--- config.mk ---
export PLATFORM = asap7
export DESIGN_NAME = load_store_unit
export DESIGN_NICKNAME = d
export VERILOG_FILES = /design/src/rtl/riscv_pkg.sv /design/src/rtl/lsu_align.sv /design/src/rtl/load_store_unit.sv
export SDC_FILE = /design/constraint.sdc
export NUM_CORES = 1
export LEC_CHECK = 0
export CORE_MARGIN = 2
export CORE_UTILIZATION = 50
export CORNER = WC
export DETAILED_ROUTE_END_ITERATION = 16
export DONT_BUFFER_PORTS = 1
export GPL_TIMING_DRIVEN = 0
export PLACE_DENSITY = 0.68
export SYNTH_ARGS = -nofsm -noshare
export SYNTH_HDL_FRONTEND = slang
export SYNTH_SLANG_ARGS = --single-unit
--- constraint.sdc ---
# times in ps, capacitances in fF
create_clock -name clk -period 886 [get_ports clk]
set_input_delay 88.6 -clock clk [delete_from_list [all_inputs] [get_ports clk]]
set_output_delay 88.6 -clock clk [all_outputs]
set_load 0.5 [all_outputs]
--- src/rtl/riscv_pkg.sv ---
// rtl/riscv_pkg.sv - shared memory-access types and constants
package riscv_pkg;

    localparam int XLEN = 32;

    // Access size as decoded by the instruction controller; 2'b11 is illegal
    typedef enum logic [1:0] {
        SIZE_BYTE = 2'b00,
        SIZE_HALF = 2'b01,
        SIZE_WORD = 2'b10
    } mem_size_t;

    typedef enum logic [1:0] {
        IDLE = 2'b00,
        REQ  = 2'b01,
        WAIT = 2'b10,
        RESP = 2'b11
    } lsu_state_t;

endpackage

--- src/rtl/lsu_align.sv ---
// rtl/lsu_align.sv - byte-lane steering, store replication, load extension and misalign check
module lsu_align
    import riscv_pkg::*;
(
    input  logic [1:0]      i_size,
    input  logic            i_unsigned,
    input  logic [1:0]      i_addr,
    input  logic [XLEN-1:0] i_wdata,
    input  logic [XLEN-1:0] i_rdata,
    output logic [3:0]      o_be,
    output logic [XLEN-1:0] o_wdata,
    output logic [XLEN-1:0] o_rdata,
    output logic            o_misalign
);

    logic [7:0]  w_byte;
    logic [15:0] w_half;

    // Pick the addressed byte and halfword out of the raw bus word
    always_comb begin
        w_byte = i_rdata[7:0];
        case (i_addr)
            2'b00:   w_byte = i_rdata[7:0];
            2'b01:   w_byte = i_rdata[15:8];
            2'b10:   w_byte = i_rdata[23:16];
            default: w_byte = i_rdata[31:24];
        endcase
        w_half = i_addr[1] ? i_rdata[31:16] : i_rdata[15:0];
    end

    // Size-dependent enables, replicated store data, extended load data and legality
    always_comb begin
        o_be       = 4'b0000;
        o_wdata    = i_wdata;
        o_rdata    = '0;
        o_misalign = 1'b0;
        case (i_size)
            SIZE_BYTE: begin
                o_be    = 4'b0001 << i_addr;
                o_wdata = {4{i_wdata[7:0]}};
                o_rdata = i_unsigned ? {24'h000000, w_byte} : {{24{w_byte[7]}}, w_byte};
            end
            SIZE_HALF: begin
                o_be       = 4'b0011 << {i_addr[1], 1'b0};
                o_wdata    = {2{i_wdata[15:0]}};
                o_rdata    = i_unsigned ? {16'h0000, w_half} : {{16{w_half[15]}}, w_half};
                o_misalign = i_addr[0];
            end
            SIZE_WORD: begin
                o_be       = 4'b1111;
                o_wdata    = i_wdata;
                o_rdata    = i_rdata;
                o_misalign = |i_addr;
            end
            default: begin
                // Encoding 2'b11 never reaches the bus
                o_misalign = 1'b1;
            end
        endcase
    end

endmodule

--- src/rtl/load_store_unit.sv ---
// rtl/load_store_unit.sv - memory-access stage: one req/gnt/rvalid transaction per instruction
module load_store_unit
    import riscv_pkg::*;
#(
    parameter int ADDR_W = 32,
    parameter int XLEN   = 32
) (
    input  logic              clk,
    input  logic              rst,
    input  logic              req_valid,
    output logic              req_ready,
    input  logic              req_is_store,
    input  logic [1:0]        req_size,
    input  logic              req_unsigned,
    input  logic [ADDR_W-1:0] req_addr,
    input  logic [XLEN-1:0]   req_wdata,
    output logic              rsp_valid,
    output logic [XLEN-1:0]   rsp_rdata,
    output logic              rsp_error,
    output logic              busy,
    output logic              mem_req,
    output logic              mem_we,
    output logic [ADDR_W-1:0] mem_addr,
    output logic [3:0]        mem_be,
    output logic [XLEN-1:0]   mem_wdata,
    input  logic              mem_gnt,
    input  logic              mem_rvalid,
    input  logic [XLEN-1:0]   mem_rdata
);

    lsu_state_t        r_state, w_state_nxt;

    // Captured request fields needed after the accept cycle
    logic              r_is_store, w_is_store_nxt;
    logic [1:0]        r_size, w_size_nxt;
    logic              r_unsigned, w_unsigned_nxt;
    logic [1:0]        r_lane, w_lane_nxt;

    // Registered outputs
    logic              r_req_ready, w_req_ready_nxt;
    logic              r_rsp_valid, w_rsp_valid_nxt;
    logic [XLEN-1:0]   r_rsp_rdata, w_rsp_rdata_nxt;
    logic              r_rsp_error, w_rsp_error_nxt;
    logic              r_busy, w_busy_nxt;
    logic              r_mem_req, w_mem_req_nxt;
    logic              r_mem_we, w_mem_we_nxt;
    logic [ADDR_W-1:0] r_mem_addr, w_mem_addr_nxt;
    logic [3:0]        r_mem_be, w_mem_be_nxt;
    logic [XLEN-1:0]   r_mem_wdata, w_mem_wdata_nxt;

    // Alignment helper: in IDLE it looks at the live request, afterwards at the captured one
    logic [1:0]        w_al_size;
    logic              w_al_unsigned;
    logic [1:0]        w_al_lane;
    logic [3:0]        w_be;
    logic [XLEN-1:0]   w_wdata;
    logic [XLEN-1:0]   w_load_data;
    logic              w_misalign;

    assign w_al_size     = (r_state == IDLE) ? req_size     : r_size;
    assign w_al_unsigned = (r_state == IDLE) ? req_unsigned : r_unsigned;
    assign w_al_lane     = (r_state == IDLE) ? req_addr[1:0] : r_lane;

    lsu_align u_align (
        .i_size     (w_al_size),
        .i_unsigned (w_al_unsigned),
        .i_addr     (w_al_lane),
        .i_wdata    (req_wdata),
        .i_rdata    (mem_rdata),
        .o_be       (w_be),
        .o_wdata    (w_wdata),
        .o_rdata    (w_load_data),
        .o_misalign (w_misalign)
    );

    // State and all outputs update together; rst abandons any outstanding bus access
    always_ff @(posedge clk) begin
        if (rst) begin
            r_state     <= IDLE;
            r_is_store  <= 1'b0;
            r_size      <= 2'b00;
            r_unsigned  <= 1'b0;
            r_lane      <= 2'b00;
            r_req_ready <= 1'b1;
            r_rsp_valid <= 1'b0;
            r_rsp_rdata <= '0;
            r_rsp_error <= 1'b0;
            r_busy      <= 1'b0;
            r_mem_req   <= 1'b0;
            r_mem_we    <= 1'b0;
            r_mem_addr  <= '0;
            r_mem_be    <= 4'b0000;
            r_mem_wdata <= '0;
        end else begin
            r_state     <= w_state_nxt;
            r_is_store  <= w_is_store_nxt;
            r_size      <= w_size_nxt;
            r_unsigned  <= w_unsigned_nxt;
            r_lane      <= w_lane_nxt;
            r_req_ready <= w_req_ready_nxt;
            r_rsp_valid <= w_rsp_valid_nxt;
            r_rsp_rdata <= w_rsp_rdata_nxt;
            r_rsp_error <= w_rsp_error_nxt;
            r_busy      <= w_busy_nxt;
            r_mem_req   <= w_mem_req_nxt;
            r_mem_we    <= w_mem_we_nxt;
            r_mem_addr  <= w_mem_addr_nxt;
            r_mem_be    <= w_mem_be_nxt;
            r_mem_wdata <= w_mem_wdata_nxt;
        end
    end

    // Next-state and next-output decode
    always_comb begin
        w_state_nxt     = r_state;
        w_is_store_nxt  = r_is_store;
        w_size_nxt      = r_size;
        w_unsigned_nxt  = r_unsigned;
        w_lane_nxt      = r_lane;
        w_rsp_valid_nxt = 1'b0;
        w_rsp_rdata_nxt = r_rsp_rdata;
        w_rsp_error_nxt = r_rsp_error;
        w_mem_req_nxt   = r_mem_req;
        w_mem_we_nxt    = r_mem_we;
        w_mem_addr_nxt  = r_mem_addr;
        w_mem_be_nxt    = r_mem_be;
        w_mem_wdata_nxt = r_mem_wdata;

        case (r_state)
            IDLE: begin
                if (req_valid) begin
                    w_is_store_nxt = req_is_store;
                    w_size_nxt     = req_size;
                    w_unsigned_nxt = req_unsigned;
                    w_lane_nxt     = req_addr[1:0];
                    if (w_misalign) begin
                        w_state_nxt     = RESP;
                        w_rsp_valid_nxt = 1'b1;
                        w_rsp_error_nxt = 1'b1;
                        w_rsp_rdata_nxt = '0;
                    end else begin
                        w_state_nxt     = REQ;
                        w_rsp_error_nxt = 1'b0;
                        w_mem_req_nxt   = 1'b1;
                        w_mem_we_nxt    = req_is_store;
                        w_mem_addr_nxt  = {req_addr[ADDR_W-1:2], 2'b00};
                        w_mem_be_nxt    = w_be;
                        w_mem_wdata_nxt = w_wdata;
                    end
                end
            end
            REQ: begin
                // Bus fields stay frozen until the grant
                if (mem_gnt) begin
                    w_mem_req_nxt   = 1'b0;
                    w_mem_we_nxt    = 1'b0;
                    w_mem_addr_nxt  = '0;
                    w_mem_be_nxt    = 4'b0000;
                    w_mem_wdata_nxt = '0;
                    if (mem_rvalid) begin
                        w_state_nxt     = RESP;
                        w_rsp_valid_nxt = 1'b1;
                        w_rsp_rdata_nxt = r_is_store ? '0 : w_load_data;
                    end else begin
                        w_state_nxt = WAIT;
                    end
                end
            end
            WAIT: begin
                if (mem_rvalid) begin
                    w_state_nxt     = RESP;
                    w_rsp_valid_nxt = 1'b1;
                    w_rsp_rdata_nxt = r_is_store ? '0 : w_load_data;
                end
            end
            default: begin
                // RESP: single-cycle pulse, then back to accepting
                w_state_nxt     = IDLE;
                w_rsp_rdata_nxt = '0;
                w_rsp_error_nxt = 1'b0;
            end
        endcase

        w_busy_nxt      = (w_state_nxt != IDLE);
        w_req_ready_nxt = (w_state_nxt == IDLE);
    end

    assign req_ready = r_req_ready;
    assign rsp_valid = r_rsp_valid;
    assign rsp_rdata = r_rsp_rdata;
    assign rsp_error = r_rsp_error;
    assign busy      = r_busy;
    assign mem_req   = r_mem_req;
    assign mem_we    = r_mem_we;
    assign mem_addr  = r_mem_addr;
    assign mem_be    = r_mem_be;
    assign mem_wdata = r_mem_wdata;

endmodule

--- asap7_excerpts/config.mk ---
# From asap7/config.mk (excerpt)
# A value set with ?= is a default, which the design's own settings replace.
export DONT_USE_CELLS          = *x1p*_ASAP7* *xp*_ASAP7*
export DONT_USE_CELLS          += SDF* ICG*
export IO_PLACER_H             ?= M4
export IO_PLACER_V             ?= M5
export MIN_ROUTING_LAYER       ?= M2
export MIN_CLK_ROUTING_LAYER   ?= M4
export MAX_ROUTING_LAYER       ?= M7
--- asap7_excerpts/tech.lef ---
# From asap7/lef/asap7_tech_1x_201209.lef (excerpt)
LAYER M1
  TYPE ROUTING ;
  DIRECTION VERTICAL ;
  PITCH 0.036 ;
  WIDTH 0.018 ;
END M1
LAYER M2
  TYPE ROUTING ;
  DIRECTION HORIZONTAL ;
  WIDTH 0.018 ;
  PITCH 0.045 0.036 ;
END M2
LAYER M3
  TYPE ROUTING ;
  DIRECTION VERTICAL ;
  PITCH 0.036 ;
  WIDTH 0.018 ;
END M3
LAYER M4
  TYPE ROUTING ;
  DIRECTION HORIZONTAL ;
  PITCH 0.048 ;
  WIDTH 0.024 ;
END M4
LAYER M5
  TYPE ROUTING ;
  DIRECTION VERTICAL ;
  PITCH 0.048 ;
  WIDTH 0.024 ;
END M5
LAYER M6
  TYPE ROUTING ;
  DIRECTION HORIZONTAL ;
  PITCH 0.064 ;
  WIDTH 0.032 ;
END M6
LAYER M7
  TYPE ROUTING ;
  DIRECTION VERTICAL ;
  PITCH 0.064 ;
  WIDTH 0.032 ;
  TYPE ROUTING ;
  DIRECTION VERTICAL ;
END M7
# From asap7/lef/asap7sc7p5t_28_R_1x_220121a.lef (excerpt)
SITE asap7sc7p5t
  CLASS CORE ;
  SIZE 0.054 BY 0.270 ;
END asap7sc7p5t
--- asap7_excerpts/setRC.tcl ---
# From asap7/setRC.tcl (excerpt)
# Resistance in kohm and capacitance in fF, per um of wire. Final timing uses extracted values instead.
set_layer_rc -layer M2 -resistance 4.62311E-02 -capacitance 1.84542E-01
set_layer_rc -layer M3 -resistance 3.63251E-02 -capacitance 1.53955E-01
set_layer_rc -layer M4 -resistance 2.03083E-02 -capacitance 1.89434E-01
set_layer_rc -layer M5 -resistance 1.93005E-02 -capacitance 1.71593E-01
set_layer_rc -layer M6 -resistance 1.18619E-02 -capacitance 1.76146E-01
set_layer_rc -layer M7 -resistance 1.25311E-02 -capacitance 1.47030E-01
set_wire_rc -signal -resistance 3.23151E-02 -capacitance 1.73323E-01
set_wire_rc -clock -resistance 5.13971E-02 -capacitance 1.44549E-01
--- asap7_excerpts/cells.lib ---
/* Parts of the Liberty data used for synthesis and timing (excerpt, values as in the source).
   Cells: for some kinds of gate, the type with the most instances after synthesis. Some cells of
   the worst setup path after synthesis are included. Some of that path's arcs have their delay
   table, with only the index points near the path's slews and loads. Of an arc's conditions, only
   those that set its delay on the path are kept. All files have the units and conditions of the
   first. Other cells, attributes and tables are omitted. */
/* asap7/lib/NLDM/asap7sc7p5t_AO_RVT_SS_nldm_211120.lib.gz */
library (asap7sc7p5t_AO_RVT_SS_nldm_211120) {
  delay_model : table_lookup;
  capacitive_load_unit (1,ff);
  leakage_power_unit : "1pW";
  time_unit : "1ps";
  voltage_unit : "1V";
  nom_temperature : 100;
  nom_voltage : 0.63;
  operating_conditions (PVT_0P63V_100C) {
    process : 1;
    temperature : 100;
    voltage : 0.63;
  }
  lu_table_template (delay_template_7x7_x1) {
    variable_1 : input_net_transition;
    variable_2 : total_output_net_capacitance;
  }
  cell (AO21x1_ASAP7_75t_R) {
    area : 0.08748;
    pin (Y) {
      direction : output;
      function : "(A1 * A2) + (B)";
      max_capacitance : 46.08;
      timing () {
        related_pin : "A2";
        timing_sense : positive_unate;
        timing_type : combinational;
        cell_rise (delay_template_7x7_x1) {
          index_1 ("20, 40, 80");
          index_2 ("0.72, 1.44, 2.88");
          values ( \
            "29.2245, 34.4322, 44.0687", \
            "34.8006, 40.0565, 49.6817", \
            "42.3147, 47.6701, 57.4692" \
          );
        }
      }
    }
    pin (A1) {
      direction : input;
      capacitance : 0.514506;
    }
    pin (A2) {
      direction : input;
      capacitance : 0.528252;
    }
    pin (B) {
      direction : input;
      capacitance : 0.529141;
    }
  }
  cell (AO22x1_ASAP7_75t_R) {
    area : 0.13122;
    pin (Y) {
      direction : output;
      function : "(A1 * A2) + (B1 * B2)";
      max_capacitance : 46.08;
      timing () {
        related_pin : "B2";
        timing_sense : positive_unate;
        timing_type : combinational;
        when : "(!A1 * A2 * B1)";
        cell_rise (delay_template_7x7_x1) {
          index_1 ("40, 80, 160");
          index_2 ("0.72, 1.44, 2.88, 5.76");
          values ( \
            "40.7423, 46.3818, 56.3882, 75.2329", \
            "50.1679, 56.0245, 66.2228, 85.2236", \
            "63.289, 69.3753, 79.7923, 98.8518" \
          );
        }
      }
    }
    pin (A1) {
      direction : input;
      capacitance : 0.347415;
    }
    pin (A2) {
      direction : input;
      capacitance : 0.380679;
    }
    pin (B1) {
      direction : input;
      capacitance : 0.36981;
    }
    pin (B2) {
      direction : input;
      capacitance : 0.395381;
    }
  }
}
/* asap7/lib/NLDM/asap7sc7p5t_INVBUF_RVT_SS_nldm_220122.lib.gz */
library (asap7sc7p5t_INVBUF_RVT_SS_nldm_211120) {
  lu_table_template (delay_template_7x7_x1) {
    variable_1 : input_net_transition;
    variable_2 : total_output_net_capacitance;
  }
  cell (BUFx6f_ASAP7_75t_R) {
    area : 0.1458;
    pin (Y) {
      direction : output;
      function : "A";
      max_capacitance : 184.32;
      timing () {
        related_pin : "A";
        timing_sense : positive_unate;
        timing_type : combinational;
        cell_fall (delay_template_7x7_x1) {
          index_1 ("10, 20, 40, 80");
          index_2 ("5.76, 11.52, 23.04");
          values ( \
            "28.6431, 34.2268, 44.2316", \
            "32.1925, 37.8381, 47.8333", \
            "39.0962, 44.7122, 54.6717", \
            "49.4843, 55.4354, 65.6246" \
          );
        }
      }
    }
    pin (A) {
      direction : input;
      capacitance : 1.11924;
    }
  }
  cell (INVx1_ASAP7_75t_R) {
    area : 0.04374;
    leakage_power () {
      value : 707.158;
    }
    pin (Y) {
      direction : output;
      function : "!A";
      max_capacitance : 46.08;
    }
    pin (A) {
      direction : input;
      capacitance : 0.578766;
    }
  }
}
/* asap7/lib/NLDM/asap7sc7p5t_OA_RVT_SS_nldm_211120.lib.gz */
library (asap7sc7p5t_OA_RVT_SS_nldm_211120) {
  lu_table_template (delay_template_7x7_x1) {
    variable_1 : input_net_transition;
    variable_2 : total_output_net_capacitance;
  }
  cell (OA21x2_ASAP7_75t_R) {
    area : 0.10206;
    leakage_power () {
      value : 2495.68;
    }
    pin (Y) {
      direction : output;
      function : "(A1 * B) + (A2 * B)";
      max_capacitance : 92.16;
      timing () {
        related_pin : "A2";
        timing_sense : positive_unate;
        timing_type : combinational;
        cell_rise (delay_template_7x7_x1) {
          index_1 ("5, 10, 20");
          index_2 ("1.44, 2.88");
          values ( \
            "29.5848, 35.3592", \
            "31.1378, 36.9426", \
            "34.4244, 40.1702" \
          );
        }
      }
    }
    pin (A1) {
      direction : input;
      capacitance : 0.513005;
    }
    pin (A2) {
      direction : input;
      capacitance : 0.542924;
    }
    pin (B) {
      direction : input;
      capacitance : 0.531608;
    }
  }
}
/* asap7/lib/NLDM/asap7sc7p5t_SEQ_RVT_SS_nldm_220123.lib */
library (asap7sc7p5t_SEQ_RVT_SS_nldm_220123) {
  lu_table_template (delay_template_7x7) {
    variable_1 : input_net_transition;
    variable_2 : total_output_net_capacitance;
  }
  cell (DFFHQNx1_ASAP7_75t_R) {
    area : 0.2916;
    leakage_power () {
      value : 3148.24;
    }
    pin (QN) {
      direction : output;
      function : "IQN";
      max_capacitance : 46.08;
      timing () {
        related_pin : "CLK";
        timing_sense : non_unate;
        timing_type : rising_edge;
        cell_rise (delay_template_7x7) {
          index_1 ("5, 10");
          index_2 ("0.72, 1.44");
          values ( \
            "68.8935, 76.5347", \
            "70.7005, 78.3365" \
          );
        }
      }
    }
    pin (CLK) {
      direction : input;
      capacitance : 0.446638;
    }
    pin (D) {
      direction : input;
      capacitance : 0.524726;
    }
    ff (IQN,IQNN) {
      clocked_on : "CLK";
      next_state : "!D";
    }
  }
}
/* asap7/lib/NLDM/asap7sc7p5t_SIMPLE_RVT_SS_nldm_211120.lib.gz */
library (asap7sc7p5t_SIMPLE_RVT_SS_nldm_211120) {
  lu_table_template (delay_template_7x7_x1) {
    variable_1 : input_net_transition;
    variable_2 : total_output_net_capacitance;
  }
  cell (AND3x1_ASAP7_75t_R) {
    area : 0.08748;
    leakage_power () {
      value : 1507.8;
    }
    pin (Y) {
      direction : output;
      function : "(A * B * C)";
      max_capacitance : 46.08;
      timing () {
        related_pin : "B";
        timing_sense : positive_unate;
        timing_type : combinational;
        cell_rise (delay_template_7x7_x1) {
          index_1 ("20, 40");
          index_2 ("0.72, 1.44");
          values ( \
            "37.3614, 43.2361", \
            "42.0792, 47.922" \
          );
        }
      }
    }
    pin (A) {
      direction : input;
      capacitance : 0.548668;
    }
    pin (B) {
      direction : input;
      capacitance : 0.511133;
    }
    pin (C) {
      direction : input;
      capacitance : 0.510343;
    }
  }
  cell (NAND2x2_ASAP7_75t_R) {
    area : 0.1458;
    pin (Y) {
      direction : output;
      function : "(!A) + (!B)";
      max_capacitance : 92.16;
      timing () {
        related_pin : "A";
        timing_sense : negative_unate;
        timing_type : combinational;
        cell_fall (delay_template_7x7_x1) {
          index_1 ("10, 20, 40");
          index_2 ("2.88, 5.76");
          values ( \
            "15.1628, 21.5337", \
            "17.9546, 24.353", \
            "22.2711, 29.5477" \
          );
        }
      }
    }
    pin (A) {
      direction : input;
      capacitance : 1.79122;
    }
    pin (B) {
      direction : input;
      capacitance : 1.91095;
    }
  }
}
The excerpt's cells in the synthesized netlist
{"lib_cell": "INVx1", "n": 144, "area_um2": 6.299}
{"lib_cell": "DFFHQNx1", "n": 112, "area_um2": 32.659}
{"lib_cell": "OA21x2", "n": 112, "area_um2": 11.431}
{"lib_cell": "AND3x1", "n": 101, "area_um2": 8.835}
{"lib_cell": "AO21x1", "n": 41, "area_um2": 3.587}
{"lib_cell": "BUFx6f", "n": 20, "area_um2": 2.916}
{"lib_cell": "AO22x1", "n": 2, "area_um2": 0.262}
{"lib_cell": "NAND2x2", "n": 1, "area_um2": 0.146}
{"lib_cell": "types not in the excerpt (22)", "n": 321, "area_um2": 33.505}
{"lib_cell": "all cells", "n": 854, "area_um2": 99.640}

Slew, load and delay along the worst setup path after synthesis
No wires, ideal clock.
{"block": "synth_launch", "kind": "register to register", "launch_clk_at_ps": 0.0}
{"lib_cell": "DFFHQNx1", "pins": "CLK to QN", "edges": "rise to rise", "in_slew_ps": 0.0, "output_load_fF": 1.12, "arc_delay_ps": 71.3}
{"lib_cell": "BUFx6f", "pins": "A to Y", "edges": "rise to rise", "in_slew_ps": 34.2, "output_load_fF": 6.98, "arc_delay_ps": 35.9}
{"lib_cell": "NAND2x2", "pins": "A to Y", "edges": "rise to fall", "in_slew_ps": 23.2, "output_load_fF": 3.02, "arc_delay_ps": 19.0}
{"lib_cell": "BUFx6f", "pins": "A to Y", "edges": "fall to fall", "in_slew_ps": 20.8, "output_load_fF": 6.47, "arc_delay_ps": 33.2}
{"lib_cell": "NAND2x1", "pins": "B to Y", "edges": "fall to rise", "in_slew_ps": 18.2, "output_load_fF": 5.38, "arc_delay_ps": 47.5}
{"lib_cell": "AO22x1", "pins": "B2 to Y", "edges": "rise to rise", "in_slew_ps": 91.7, "output_load_fF": 2.34, "arc_delay_ps": 64.4}
{"lib_cell": "AO21x1", "pins": "A2 to Y", "edges": "rise to rise", "in_slew_ps": 43.1, "output_load_fF": 2.61, "arc_delay_ps": 48.5}
{"lib_cell": "BUFx3", "pins": "A to Y", "edges": "rise to rise", "in_slew_ps": 44.8, "output_load_fF": 5.15, "arc_delay_ps": 44.1}
{"lib_cell": "BUFx3", "pins": "A to Y", "edges": "rise to rise", "in_slew_ps": 31.2, "output_load_fF": 5.11, "arc_delay_ps": 39.8}
{"lib_cell": "AND3x1", "pins": "B to Y", "edges": "rise to rise", "in_slew_ps": 30.7, "output_load_fF": 0.54, "arc_delay_ps": 38.4}
{"lib_cell": "OA21x2", "pins": "A2 to Y", "edges": "rise to rise", "in_slew_ps": 18.2, "output_load_fF": 0.52, "arc_delay_ps": 30.2}
{"block": "synth_capture", "arrival_ps": 472.2, "required_time_ps": 857.7, "setup_slack_ps": 385.5}

==> metrics.md <==
| Metric | Value |
|---|---|
| Max-slew violation count | `0` |
| Leakage Power | `1458 nW` |
| Status | `finished, final reports clean` |
| Yosys cell types | `30` |
| GR Util All Layers | `0.09633` |
| Clock power frac | `0.164` |
| Die Ht | `18.12 um` |
| Yosys top cell area share | `0.3278` |
| Placed Cells | `957` |
| Final setup vio count | `0` |
| Setup crit end kind | `flip-flop` |
| M3 Use GR | `0.1775` |
| Synth Instances | `854` |
| Final Hold Viols | `0` |
| Avg Cell Area, Syn | `0.1167 um2` |
| Core area | `193.3 um2` |
| TritonCTS clock tree | `built` |
| Final Skew | `6.878 ps` |
| DRC Markers | `0` |
| DIE AREA | `328.2 um2` |
| Post-synth top area cell | `DFFHQNx1` |
| Drt initial violations | `154` |
| Internal cell power | `0.2368 mW` |
| Crit Reg-Reg Endpoint | `mem_addr[19]$_SDFFE_PP0P_` |
| Top post-synthesis cells by area | `DFFHQNx1 (33%), OA21x2 (11%), AND3x1 (8.9%), INVx1 (6.3%), BUFx2 (4.2%)` |
| Worst EP required | `969 ps` |
| DR WL/cell | `2.768 um` |
| Initial DRT Pass Iterations | `4` |
| Reg power frac | `0.378` |
| Unrepaired setup endpoints after global routing | `no` |
| Setup crit start kind | `flip-flop` |
| Seq cells post-synth | `112` |
| Vias in the first global route | `7,026` |
| Final Instance Count excl. Fillers | `979` |
| Reg2Reg Setup Slack | `312 ps` |
| Starting density of the core | `0.5154` |
| Worst setup margin | `311.9 ps` |
| Root Driver | `BUFx4` |
| Crit-path max FO | `10` |
| Switching Power | `0.1454 mW` |
| Share of cells above drive strength 1 | `0.3341` |
| Rel. slew slack | `0.4659` |
| M4 Track Usage GR | `0.05530` |
| GR Overflow Total | `0` |
| Fin nets | `977` |
| Sequential-to-total area share from yosys stat | `0.3278` |
| Clock H-tree levels | `3` |
| Die width | `18.12 um` |
| R2R Path Start | `r_state[1]$_SDFF_PP0_` |
| Via/cell ratio | `7.857` |
| GRT busiest layer | `M2` |
| Dpl ws | `323.0 ps` |
| Io pins | `211` |
| Post-route ant nets | `0` |
| Hold Path Origin | `req_addr[18]` |
| Area growth, synth to finish | `5.736%` |
| First-pass GRT wire length | `3.948 mm` |
| Tmin final | `574.1 ps` |
| Synthesized area | `99.64 um2` |
| CTS Buf Count | `9` |
| PortBufs | `0` |
| Hold Path Class | `primary input to flip-flop` |
| Slew at the pin with the worst max-slew slack | `170.9 ps` |
| Hold Path Sink | `mem_addr[18]$_SDFFE_PP0P_` |
| Max Root-Sink Buffers | `2` |
| FP Rows | `51` |
| Power Density | `3642 nW/um2` |
| Worst-path clk slew | `56 ps` |
| WHS Path Cells | `2` |
| Dpl hpwl | `2.187 mm` |
| Data arrival, critical path | `657 ps` |
| Post-route setup TNS | `0 ps` |
| Clk Latency, worst-skew pair | `101 ps` |
| Ant diodes | `0` |
| Fill count | `1,098` |
| Wirelength, routed | `2.710 mm` |
| GR Util M2 | `0.1973` |
| Worst Setup Path Type | `flip-flop to flip-flop` |
| Final Cycle Share | `0.6480` |
| Setup Fix Bufs, Post-CTS | `0` |
| Net Sw Frac | `0.3789` |
| Yosys warns | `1` |
| Fmax | `1742 MHz` |
| Combinational share of power | `0.458` |
| CTS sink cnt | `112` |
| Max-cap violations | `0` |
| Vias | `7,692` |
| Peak supply drop | `0.001021 V` |
| R2R cell count | `10` |
| Largest net degree at the start of global routing | `21` |
| RD Place Congestion | `0.5925` |
==> state kept, by name, indices dropped and copies added, names as in the netlist <==
| register | flops |
|---|---|
| busy | 1 |
| mem_addr | 30 |
| mem_be | 4 |
| mem_req | 1 |
| mem_wdata | 32 |
| mem_we | 1 |
| r_is_store | 1 |
| r_lane | 2 |
| r_size | 2 |
| r_state | 2 |
| r_unsigned | 1 |
| req_ready | 1 |
| rsp_error | 1 |
| rsp_rdata | 32 |
| rsp_valid | 1 |
==> synth_stat cells (all sizes together) <==
| cell | n |
|---|---|
| AND2 | 10 |
| AND3 | 101 |
| AO21 | 41 |
| AO22 | 2 |
| AO221 | 17 |
| AO32 | 1 |
| AOI21 | 15 |
| AOI211 | 10 |
| AOI22 | 11 |
| BUF | 99 |
| DFFHQN | 112 |
| INV | 144 |
| NAND2 | 39 |
| NAND3 | 1 |
| NOR2 | 27 |
| OA21 | 112 |
| OA211 | 35 |
| OA222 | 8 |
| OAI21 | 34 |
| OR2 | 4 |
| OR3 | 26 |
| OR4 | 3 |
| TIELO | 1 |
| XOR2 | 1 |
==> layout by cell type, fill, tap and decap left out, drive strengths merged <==
cell type	count
OA21	112
AO22	2
OR2	4
DFFHQN	112
OAI21	34
OA222	8
INV	148
AND3	101
AOI22	11
NAND2	39
OR4	3
CKINVDC	3
OA211	35
TIELO	2
AOI21	15
NOR2	27
AOI211	10
AO21	41
XOR2	1
AND2	10
OR3	26
AO32	1
NAND3	1
BUF	114
AO221	17
==> power groups by stage <==
stage,clock network (mW),logic [mW],registers [mW]
detailed placement,0,0.174,0.150
CTS,0.0634,0.175,0.145
global route,0.0670,0.184,0.146
finish,0.0629,0.176,0.145
global placement,0,0.173,0.150
floorplan,0,0.153,0.149
==> area by class of cell <==
type	count	area, um2	area share
Tap cell	102	2.974	0.02823
Inverter	144	6.299	0.05978
Tie cell	2	0.08748	0.0008303
Clock inverter	7	1.341	0.01273
Buffer	99	9.229	0.08760
Multi-Input combinational cell	498	51.41	0.4880
Timing Repair Buffer	6	0.4374	0.004152
Clock buffer	9	0.9185	0.008719
Sequential cell	112	32.66	0.3100
==> worst max-delay path, stage by stage (launching register included) <==
cell      delay, ps
DFFHQNx1         88
BUFx6f           37
NAND2x2          21
BUFx6f           35
NAND2x1          61
AO22x1           75
AO21x1           60
BUFx3            53
BUFx3            47
AND3x1           43
OA21x2           32
==> kinds of logic (layout without fill, tap and decap cells) <==
kind of cell | Yosys count | in the layout | synth area share
DFF | 112 | 112 | 0.3278
buffers and inverters | 243 | 265 | 0.1558
AOI/OAI and AO/OA | 286 | 286 | 0.3254
other | 1 | 2 | 0.0004390
and+or+nand+nor | 211 | 211 | 0.1889
xor gates and xnor gates | 1 | 1 | 0.001610
==> routing by layer <==
metal / vias up / routed length (um)
M4: 152 / 406
M1: 2892 / -
M6: 0 / 0
M7: - / 0
M5: 0 / 204
M2: 4034 / 936
M3: 614 / 1161
==> repair_timing <==
| action | in CTS | in global routing |
|---|---|---|
| resized for setup | 0 | 0 |
| hold buffers | 1 | 5 |
| endpoints found under the hold margin | 1 | 5 |
==> how the worst max path moves through the flow <==
| stage | startpoint | to | slack (ps) | depth (start not counted) |
|---|---|---|---|---|
| 3_3_place_gp | r_state[1]$_SDFF_PP0_ | mem_addr[16]$_SDFFE_PP0P_ | 330 | 10 |
| 5_1_grt | r_state[1]$_SDFF_PP0_ | mem_addr[14]$_SDFFE_PP0P_ | 292 | 10 |
| 4_1_cts | r_state[1]$_SDFF_PP0_ | mem_addr[19]$_SDFFE_PP0P_ | 316 | 10 |
| 6_report | r_state[1]$_SDFF_PP0_ | mem_addr[19]$_SDFFE_PP0P_ | 312 | 10 |
| 2_1_floorplan | r_state[1]$_SDFF_PP0_ | mem_addr[21]$_SDFFE_PP0P_ | 386 | 10 |
| 3_5_place_dp | r_state[1]$_SDFF_PP0_ | mem_addr[19]$_SDFFE_PP0P_ | 323 | 10 |
==> metrics by stage <==
stage	power [mW]	cell area [um2]	utilization	hold slack [ps]
4_1_cts	0.3834	105.0	0.5431	5.137
3_3_place_gp	0.3227	102.7	0.5310	93.68
6_report	0.3837	105.4	0.5449	7.614
5_1_grt	0.3968	105.4	0.5449	0.02374
3_5_place_dp	0.3246	102.7	0.5310	94.15
2_1_floorplan	0.3022	99.68	-	90.90
(Power assumes the default switching activity.)
